--- config.mk ---
export PLATFORM = asap7
export DESIGN_NAME = seg_scan
export DESIGN_NICKNAME = d
export VERILOG_FILES = /design/src/rtl/seg_pkg.sv /design/src/rtl/seg_dec.sv /design/src/rtl/seg_scan.sv
export SDC_FILE = /design/constraint.sdc
export NUM_CORES = 1
export LEC_CHECK = 0
export ABC_CLOCK_PERIOD_IN_PS = 330
export BUFFER_PORTS_ARGS = -buffer_cell BUFx2_ASAP7_75t_R
export CAP_MARGIN = 10
export CORE_ASPECT_RATIO = 1.75
export CORE_MARGIN = 2
export CORE_UTILIZATION = 59
export CORNER = BC
export CTS_CLUSTER_SIZE = 14
export DETAILED_ROUTE_END_ITERATION = 16
export GPL_TIMING_DRIVEN = 0
export MAX_ROUTING_LAYER = M5
export PLACE_DENSITY = 0.82
export SLEW_MARGIN = 10
export SYNTH_ARGS = -nofsm -noshare
export SYNTH_HDL_FRONTEND = slang
export SYNTH_SLANG_ARGS = --single-unit
--- constraint.sdc ---
# times in ps, capacitances in fF
create_clock -name clk -period 330 [get_ports clk]
set_clock_uncertainty 5 [all_clocks]
set_input_delay 33 -clock clk [delete_from_list [all_inputs] [get_ports clk]]
set_output_delay 33 -clock clk [all_outputs]
set_load 0.5 [all_outputs]
--- src/rtl/seg_pkg.sv ---
// Shared constants and helpers for the seven-segment scanner.
// Segment codes are active-high gfedcba. Polarity inversion happens in seg_scan.
package seg_pkg;

    localparam logic [15:0][6:0] SEG_CODE = {
        7'h71, 7'h79, 7'h5E, 7'h39, 7'h7C, 7'h77, 7'h6F, 7'h7F,
        7'h07, 7'h7D, 7'h6D, 7'h66, 7'h4F, 7'h5B, 7'h06, 7'h3F
    };

    function automatic logic [7:0] seg_off(input bit act_low);
        return act_low ? 8'hFF : 8'h00;
    endfunction

    function automatic logic [7:0] sel_off(input bit act_low);
        return act_low ? 8'hFF : 8'h00;
    endfunction

    function automatic int seg_scan_div(input int clk_freq, input int scan_hz);
        return clk_freq / scan_hz;
    endfunction

endpackage

--- src/rtl/seg_dec.sv ---
// Combinational nibble to active-high gfedcba segment code.
module seg_dec
    import seg_pkg::*;
(
    input  logic [3:0] nib,
    output logic [6:0] code
);
    assign code = SEG_CODE[nib];
endmodule

--- src/rtl/seg_scan.sv ---
// Eight-digit multiplexed seven-segment driver with a per-frame input snapshot.
// Define SEG_SCAN_LZB_EN to blank leading zero digits (digit 0 always shown).
module seg_scan
    import seg_pkg::*;
#(
    parameter int CLK_FREQ    = 50_000_000,
    parameter int SCAN_HZ     = 1000,
    parameter int SEL_ACT_LOW = 1,
    parameter int SEG_ACT_LOW = 1
) (
    input  logic        clk,
    input  logic        rst_n,
    input  logic [31:0] din,
    input  logic [7:0]  dot,
    output logic [7:0]  sel,
    output logic [7:0]  seg
);
    localparam int SCAN_DIV = seg_scan_div(CLK_FREQ, SCAN_HZ);
    localparam int CW       = (SCAN_DIV > 2) ? $clog2(SCAN_DIV) : 1;
    localparam bit SEL_LOW  = (SEL_ACT_LOW != 0);
    localparam bit SEG_LOW  = (SEG_ACT_LOW != 0);

    logic [CW-1:0] cnt;
    logic [2:0]    idx;
    logic [31:0]   frame;
    logic [7:0]    frame_dot;
    logic          load_pend;

    logic          tick;
    logic          snap;
    logic [31:0]   cur_frame;
    logic [7:0]    cur_dot;
    logic [3:0]    nib;
    logic [6:0]    code;
    logic          blank;
    logic [7:0]    seg_hi;
    logic [7:0]    sel_hi;

    assign tick = (cnt == CW'(SCAN_DIV - 1));
    assign snap = (tick && idx == 3'd7) || load_pend;

    // The first post-reset clock decodes the live input so digit 0 is valid immediately.
    assign cur_frame = load_pend ? din : frame;
    assign cur_dot   = load_pend ? dot : frame_dot;
    assign nib       = cur_frame[{idx, 2'b00} +: 4];

    seg_dec u_dec (
        .nib  (nib),
        .code (code)
    );

`ifdef SEG_SCAN_LZB_EN
    logic [7:0] lz;
    always_comb begin
        lz    = '0;
        lz[7] = (cur_frame[31:28] == 4'h0);
        for (int k = 6; k >= 1; k--)
            lz[k] = lz[k+1] && (cur_frame[4*k +: 4] == 4'h0);
    end
    assign blank = lz[idx];
`else
    assign blank = 1'b0;
`endif

    assign seg_hi = {cur_dot[idx], blank ? 7'h00 : code};
    assign sel_hi = 8'd1 << idx;

    always_ff @(posedge clk or negedge rst_n) begin
        if (!rst_n) begin
            cnt       <= '0;
            idx       <= '0;
            frame     <= '0;
            frame_dot <= '0;
            load_pend <= 1'b1;
            sel       <= sel_off(SEL_LOW);
            seg       <= seg_off(SEG_LOW);
        end else begin
            cnt       <= tick ? '0 : cnt + CW'(1);
            load_pend <= 1'b0;
            if (tick)
                idx <= idx + 3'd1;
            if (snap) begin
                frame     <= din;
                frame_dot <= dot;
            end
            sel <= SEL_LOW ? ~sel_hi : sel_hi;
            seg <= SEG_LOW ? ~seg_hi : seg_hi;
        end
    end

endmodule

==> flow_summary.ini, run 1 <==
[min_path]
hold_path.class = in -> async

[critical_path]
reg2regPathDepth = 7
path_cells = OR4x1 > OR4x1 > OR3x1 > OR4x1 > OR4x1 > XOR2x2 > AND2x2
crit_path_max_fanout = 5
timing.rr.end = cnt[15]
max_stage_delay_ps = 56
arrival_ps = 328
crit_path_frequent_cell = OR4x1
timing.rr.start = cnt[0]
crit_path_end_kind = flop
worst-setup-path-type = reg -> reg
cp_slowest_cell = DFFASRHQNx1
r2r_slack_ps = 30
start_kind = flop
required_ps = 358
crit_start = cnt[0]

[layout]
layout_common_cells = BUFx2, DFFASRHQNx1, TIEHIx1, AO21x1, NOR2x1
layout.nets = 639
antenna_cells = 0
synthToLayoutAreaGrowth_pct = 26.4
mostFrequentLayoutCell = BUFx2
finish.instance_area_sq_um = 75.5
drive_gt1_share_pct = 34.9

[synth]
synth-seq-cells = 76
avgSynthCellArea_sq_um = 0.145
synth_area_sq_um = 59.7
yosys.area_share.simple_pct = 21.1
ys_types = 31
synth_comb_area_leader = compound AO/OA/AOI/OAI gates
async_reset_ff_share_pct = 100
synth_ff_type = DFFASRHQNx1
syn_inst = 411
yosys.area_share.xor_xnor_pct = 2.95
synth-compound-area-share_pct = 21.4
synthAdderAreaFrac_pct = 0.220
yosysWarningCount = 1
ys_seq_area_share_pct = 48.3

[route]
dr_total_vias = 4536
route.detailed.drc = 0
drt_pass1_iterations = 4
drt_iter0_markers = 145
vias_per_cell = 6.51
wirelength_mm = 1.30
final_antenna_net_count = 0
routedWlPerCell_um = 1.86

[status]
outcome = complete, no violations

[clock_network]
clk_latency_ps = 47
clockRootBuffer = BUFx4
numCtsBuffers = 9
clk_pin_slew_ps = 17
post-cts-setup-buffers = 0
cts_tree = done
htree_levels = 3
cts.sinks = 76
cts_max_path_buffers = 2

[timing]
relSlewSlack_pct = 73.2
worst_pin_slew_ps = 85.7
slew_viol_final = 0
fin_tns_setup_ps = 0
setup_viol = 0
period_share_pct = 91.1
clock.fmax_mhz = 3330
hold_viol = 0
min_period_ps = 300
rsz0062_at_grt = no

[die]
core-area_sq_um = 97.3
rows = 48
die_area_sq_um = 201
die_x_um = 11.6
die_h_um = 17.3
initial_core_util_pct = 61.4
io_pins = 58

[pwr]
p_per_area_nw_per_um2 = 9170
leakage_nw = 36.3
vdd_drop_max_uv = 3150

[grt]
grt_max_degree = 77
grt_pass1_wl_mm = 2.03
grt_pass1_vias = 4307
grt_overflow = 0
grt.total_usage_pct = 10.1

[placement]
gp_congestion = 0.584
port_buffers = 57
hpwl_um = 966
dpl_cell_area_sq_um = 69.9

[flow_run]
cap_violations = 0
critical path, delay by kind of cell (launching register included):
kind | cells | cell delay [ps]
DFF | 1 | 56
xor gates and xnor gates | 1 | 26
and+or+nand+nor | 6 | 199
per-layer routing:
layer	GRT usage (%)	up-vias	wire length, um
M1	-	1693	-
M7	-	-	0
M5	3.26	0	68
M2	14.0	2510	392
M4	1.81	44	106
M3	18.2	289	731
M6	-	0	0
worst max-delay path by stage:
stage / slack [ps] / to / cells past startpoint
3_3_place_gp: 35 / cnt[15] / 7
2_1_floorplan: 46 / cnt[15] / 7
4_1_cts: 30 / cnt[15] / 7
3_5_place_dp: 33 / cnt[15] / 7
5_1_grt: 24 / cnt[15] / 7
6_report: 30 / cnt[15] / 7
per-stage QoR:
| step | utilization (%) | power [mW] | hold WS [ps] | worst slack [ps] | instances |
|---|---|---|---|---|---|
| floorplan | - | 0.390 | 2.21 | 46.0 | 486 |
| global placement | 71.9 | 0.426 | 39.9 | 34.8 | 639 |
| detailed placement | 71.9 | 0.428 | 42.2 | 32.8 | 639 |
| CTS | 76.9 | 0.688 | 4.75 | 29.9 | 694 |
| global route | 77.6 | 0.710 | 0.0339 | 24.1 | 697 |
| finish | 77.6 | 0.692 | 0.510 | 29.5 | 697 |
layout make-up:
cell class	instances	area (sq um)
tie cells	77	3.37
plain buffers	25	1.85
flip-flops and latches	76	28.8
inverters	39	1.71
repair buffers	100	7.79
clock buffers	15	1.92
fillers	469	21.8
multi-input cells	269	27.3
well taps	96	2.80
cell families (layout without fill, tap and decap cells):
kind of cell / count (synthesis) / count (layout)
adders and majority gates: 1 / 1
and+or+nand+nor: 141 / 141
xor gates and xnor gates: 11 / 11
DFF: 76 / 76
AOI/OAI and AO/OA: 116 / 116
other: 2 / 77
buffers and inverters: 64 / 179
registers in the layout (all words and copies together) (netlist names):
register,flops
idx,3
load_pend,1
seg,8
cnt,16
frame_dot,8
frame,32
sel,8
report_power, final:
part | leakage, nW | internal [mW] | switching, mW
clock | 1.57 | 0.143 | 0.113
sequential | 8.66 | 0.281 | 0.0160
combinational | 26.1 | 0.0706 | 0.0682
total | 36.3 | 0.495 | 0.197
repair_timing:
item | 4_1_cts | 5_1_grt
endpoints found under the hold margin | 40 | 21
hold buffers | 40 | 1
gates resized for setup | 0 | 0
cell usage after synthesis (4+ instances only):
library cell | n | area [sq um]
AND2x2 | 28 | 2.45
AND3x1 | 15 | 1.31
AND4x1 | 4 | 0.408
AO21x1 | 56 | 4.90
AO221x1 | 10 | 1.46
BUFx2 | 23 | 1.68
DFFASRHQNx1 | 76 | 28.8
INVx1 | 39 | 1.71
NAND2x1 | 21 | 1.84
NOR2x1 | 44 | 3.85
OA211x2 | 14 | 1.63
OA21x2 | 8 | 0.816
OAI21x1 | 13 | 1.52
OR3x1 | 14 | 1.22
OR4x1 | 12 | 1.22
XNOR2x2 | 4 | 0.642
XOR2x2 | 7 | 1.12
No activity file was read; power rests on OpenSTA's default activity.
==> run 2: changes to the inputs <==
- REMOVE_ABC_BUFFERS: unset -> 1
==> flow_summary.ini, run 2 (synthesized netlist as in run 1, its figures left out) <==
[route]
vias_per_cell = 6.26
wirelength_mm = 1.22
drt_pass1_iterations = 4
routedWlPerCell_um = 1.77
dr_total_vias = 4315
final_antenna_net_count = 0
drt_iter0_markers = 178
route.detailed.drc = 0

[die]
rows = 48
die_h_um = 17.3
die_area_sq_um = 201
core-area_sq_um = 97.3
die_x_um = 11.6
io_pins = 58
initial_core_util_pct = 61.4

[clock_network]
cts_max_path_buffers = 2
cts_tree = done
clk_latency_ps = 48
clockRootBuffer = BUFx4
clk_pin_slew_ps = 19
cts.sinks = 76
htree_levels = 3
numCtsBuffers = 9

[critical_path]
reg2regPathDepth = 7
crit_path_end_kind = flop
crit_path_max_fanout = 14
timing.rr.start = idx[2]
required_ps = 359
arrival_ps = 338
worst-setup-path-type = reg -> reg
endpoint = seg[0]
crit_start = idx[2]
start_kind = flop
timing.rr.end = seg[0]
r2r_slack_ps = 20

[grt]
grt_overflow = 0
grt_pass1_vias = 4176
grt_max_degree = 77
grt_pass1_wl_mm = 1.94
grt.total_usage_pct = 9.61

[layout]
antenna_cells = 0
finish.instance_area_sq_um = 75.6
layout.nets = 630
layout_common_cells = BUFx2, DFFASRHQNx1, TIEHIx1, AO21x1, NOR2x1
fillCellCount = 487
reg_top3 = frame x32, cnt x16
synthToLayoutAreaGrowth_pct = 26.7
drive_gt1_share_pct = 34.7
mostFrequentLayoutCell = BUFx2
max_flop_register = frame
largest_reg_flops = 32

[pwr]
switching_share_pct = 31.3
leakage_nw = 37.2
p_sw_mw = 0.210
p_per_area_nw_per_um2 = 8880
pwr-share-clk_pct = 35.0
internal-power_mw = 0.462
pwr-share-comb_pct = 20.9
pwr-share-seq_pct = 44.1
vdd_drop_max_uv = 2910

[timing]
clock.fmax_mhz = 3230
min_period_ps = 310
hold_viol = 0
worst_pin_slew_ps = 114
rsz0062_at_grt = no
relSlewSlack_pct = 64.3
fin_ws_ps = 20.1
period_share_pct = 93.9
slew_viol_final = 0
holdWs_ps = 3.78
setup_viol = 0

[placement]
port_buffers = 57
hpwl_um = 841
gp_congestion = 0.592
dp_worst_setup_slack_ps = -113
dpl_cell_area_sq_um = 69.0

[status]
outcome = complete, no violations

[flow_run]
cap_violations = 0

[min_path]
min_delay_path_depth = 3
hold_path.class = in -> reg
-- run 2: cell type report --
cell class	instances	area, sq um	share of cell area [%]
inverter	39	1.76	2.33
sequential	76	28.8	38.1
timing repair buffer	116	9.91	13.1
tie	77	3.37	4.45
clock buffer	11	1.33	1.75
tap	96	2.80	3.70
clock inverter	5	0.408	0.540
multi-input combinational	269	27.3	36.0
-- run 2: worst min-delay path by stage --
stage	to	slack (ps)	startpoint
2_1_floorplan	load_pend	2	rst_n
3_3_place_gp	cnt[0]	42	cnt[0]
3_5_place_dp	cnt[0]	43	cnt[0]
4_1_cts	frame[30]	3	din[30]
5_1_grt	frame[5]	2	din[5]
6_report	frame[5]	4	din[5]
-- run 2: repair_timing --
| item | 4_1_cts | 5_1_grt |
|---|---|---|
| hold buffers | 40 | 3 |
| gates resized for setup | 3 | 1 |
| setup buffers | 5 | 5 |
| pin swaps | 0 | 0 |
| setup endpoints to repair | 8 | 2 |
| endpoints found under the hold margin | 40 | 17 |
-- run 2: power groups by stage --
stage          Sequential, mW  Combinational, mW  Clock, mW
6_report                0.297              0.140      0.235
5_1_grt                 0.298              0.147      0.246
4_1_cts                 0.298              0.134      0.236
3_5_place_dp            0.305              0.123          0
3_3_place_gp            0.305              0.122          0
2_1_floorplan           0.303             0.0889          0
-- run 2: per-layer routing --
layer | GRT usage, % | vias up | wire [um]
M4 | 1.89 | 43 | 120
M3 | 16.0 | 260 | 654
M7 | - | - | 0
M6 | - | 0 | 0
M5 | 3.34 | 0 | 57
M2 | 14.6 | 2336 | 389
M1 | - | 1676 | -
-- run 2: stage by stage --
step,total power [mW],utilization [%],instances,setup TNS [ps]
detailed placement,0.428,70.9,618,-741
global placement,0.427,70.0,614,-5643
finish,0.672,77.8,689,0
global route,0.691,77.8,689,0
floorplan,0.392,-,461,-3354
CTS,0.668,76.4,679,0
-- run 2: critical path, stage by stage, from the launching register on --
cell and delay (ps):
DFFASRHQNx1 82, INVx2 43, AO31x2 27, AO221x1 20, AO32x1 36, INVx1 30
XNOR2x2 27, AO211x2 20
==> run 3: changes to the inputs <==
- ABC_CLOCK_PERIOD_IN_PS: 330 -> 350
- PLACE_DENSITY: 0.82 -> 0.91
- clock period: 330 -> 350 ps (I/O delays scaled with it)
==> flow_summary.ini, run 3 (synthesized netlist as in run 1, its figures left out) <==
[layout]
drive_gt1_share_pct = 33.8
mostFrequentLayoutCell = BUFx2
fillCellCount = 453
antenna_cells = 0
layout.nets = 623
max_flop_register = frame
reg_top3 = frame x32, cnt x16
multi_input_area_sq_um = 27.3
synthToLayoutAreaGrowth_pct = 25.9
layout_common_cells = BUFx2, DFFASRHQNx1, TIEHIx1, AO21x1, NOR2x1
layout.cells.non_filler = 682
finish.instance_area_sq_um = 75.2
seq_area_sq_um = 28.8
largest_reg_flops = 32

[clock_network]
cts_tree = done
clk_latency_ps = 49
numCtsBuffers = 9
cts.sinks = 76
cts_max_path_buffers = 2
clockRootBuffer = BUFx4
htree_levels = 3
clk_pin_slew_ps = 19

[grt]
grt.total_usage_pct = 10.4
grt_pass1_wl_mm = 2.10
grt_pass1_vias = 4321
grt_max_degree = 77
grt_overflow = 0

[critical_path]
worst-setup-path-type = reg -> reg
reg2regPathDepth = 7
crit_path_max_fanout = 17
crit_start = idx[0]
start_kind = flop
crit_path_end_kind = flop
endpoint = seg[0]
timing.rr.start = idx[0]
timing.rr.end = seg[0]
required_ps = 379
r2r_slack_ps = 6
arrival_ps = 374

[status]
outcome = complete, no violations

[route]
routedWlPerCell_um = 1.90
drt_pass1_iterations = 4
final_antenna_net_count = 0
wl_m3_um = 714
dr_wl_m4_um = 126
top_layer = M5
wirelength_mm = 1.30
wl_m2_um = 377
vias_per_cell = 6.55
dr_total_vias = 4470
route.detailed.drc = 0
drt_iter0_markers = 128

[placement]
placed_cells = 618
hpwl_um = 874
dpl_cell_area_sq_um = 69.0
port_buffers = 57
gp_congestion = 0.620

[pwr]
vdd_drop_max_uv = 2720
pwr-share-comb_pct = 20.0
pwr-share-clk_pct = 37.2
pwr-share-seq_pct = 42.7
internal-power_mw = 0.462
p_sw_mw = 0.195
p_per_area_nw_per_um2 = 8750
switching_share_pct = 29.7
leakage_nw = 36.4

[die]
initial_core_util_pct = 61.4
die_h_um = 17.3
die_area_sq_um = 201
core-area_sq_um = 97.3
io_pins = 58
rows = 48
die_x_um = 11.6

[flow_run]
cap_violations = 0

[min_path]
hold_path.class = in -> reg

[timing]
setup_viol = 0
period_share_pct = 98.3
clock.fmax_mhz = 2910
slew_viol_final = 0
min_period_ps = 344
hold_viol = 0
rsz0062_at_grt = no
relSlewSlack_pct = 64.6
worst_pin_slew_ps = 113
## run 3: cell types whose count changed in the layout (fill, tap and decap cells not counted), sizes merged
cell and delta:
BUF -4, INV -3
## run 3: power groups by stage
| stage | Combinational, mW | Sequential (mW) | Clock (mW) |
|---|---|---|---|
| after floorplan | 0.0839 | 0.285 | 0 |
| after global placement | 0.115 | 0.287 | 0 |
| after detailed placement | 0.116 | 0.288 | 0 |
| after CTS | 0.127 | 0.282 | 0.244 |
| after global routing | 0.138 | 0.282 | 0.254 |
| final | 0.132 | 0.281 | 0.245 |
## run 3: worst max-delay path, stage by stage (launching register included)
cell and delay [ps]:
DFFASRHQNx1 81, INVx2 44, OA211x2 46, OR4x1 28, AO32x1 38, INVx1 32, XNOR2x2 28, AO211x2 20
## run 3: what timing repair did
action | CTS | global route
setup endpoints to repair | 20 | 2
hold endpoints to repair | 40 | 16
resized for setup | 2 | 1
setup buffers | 3 | 0
hold buffers | 40 | 3
## run 3: worst min path at each step
stage	from	to	cells after the start
2_1_floorplan	rst_n	load_pend	0
3_3_place_gp	cnt[0]	cnt[0]	0
3_5_place_dp	cnt[0]	cnt[0]	0
4_1_cts	dot[0]	frame_dot[0]	3
5_1_grt	dot[0]	frame_dot[0]	3
6_report	dot[0]	frame_dot[0]	3
## run 3: stage by stage
stage | hold WS [ps] | power [mW] | worst slack, ps | util (%) | setup TNS, ps
floorplan | 4.21 | 0.369 | -56.4 | - | -2414
global placement | 40.8 | 0.402 | -100 | 70.0 | -4443
detailed placement | 42.5 | 0.404 | -91.1 | 70.9 | -567
CTS | 4.93 | 0.652 | 5.11 | 76.4 | 0
global route | 3.02 | 0.674 | 1.23 | 77.3 | 0
finish | 5.47 | 0.658 | 5.87 | 77.3 | 0
## run 3: layout make-up
cell class	instances	area share, %
Sequential cell	76	38.3
Multi-Input combinational cell	269	36.2
Tap cell	96	3.72
Inverter	39	2.33
Tie cell	77	4.48
Clock inverter	2	0.213
Timing Repair Buffer	109	12.3
Clock buffer	14	2.35
## run 3: per-layer routing
metal,vias up,track usage (%)
M1,1662,-
M2,2392,14.8
M3,351,18.1
M4,65,2.13
M5,0,3.69
M6,0,-
M7,-,-
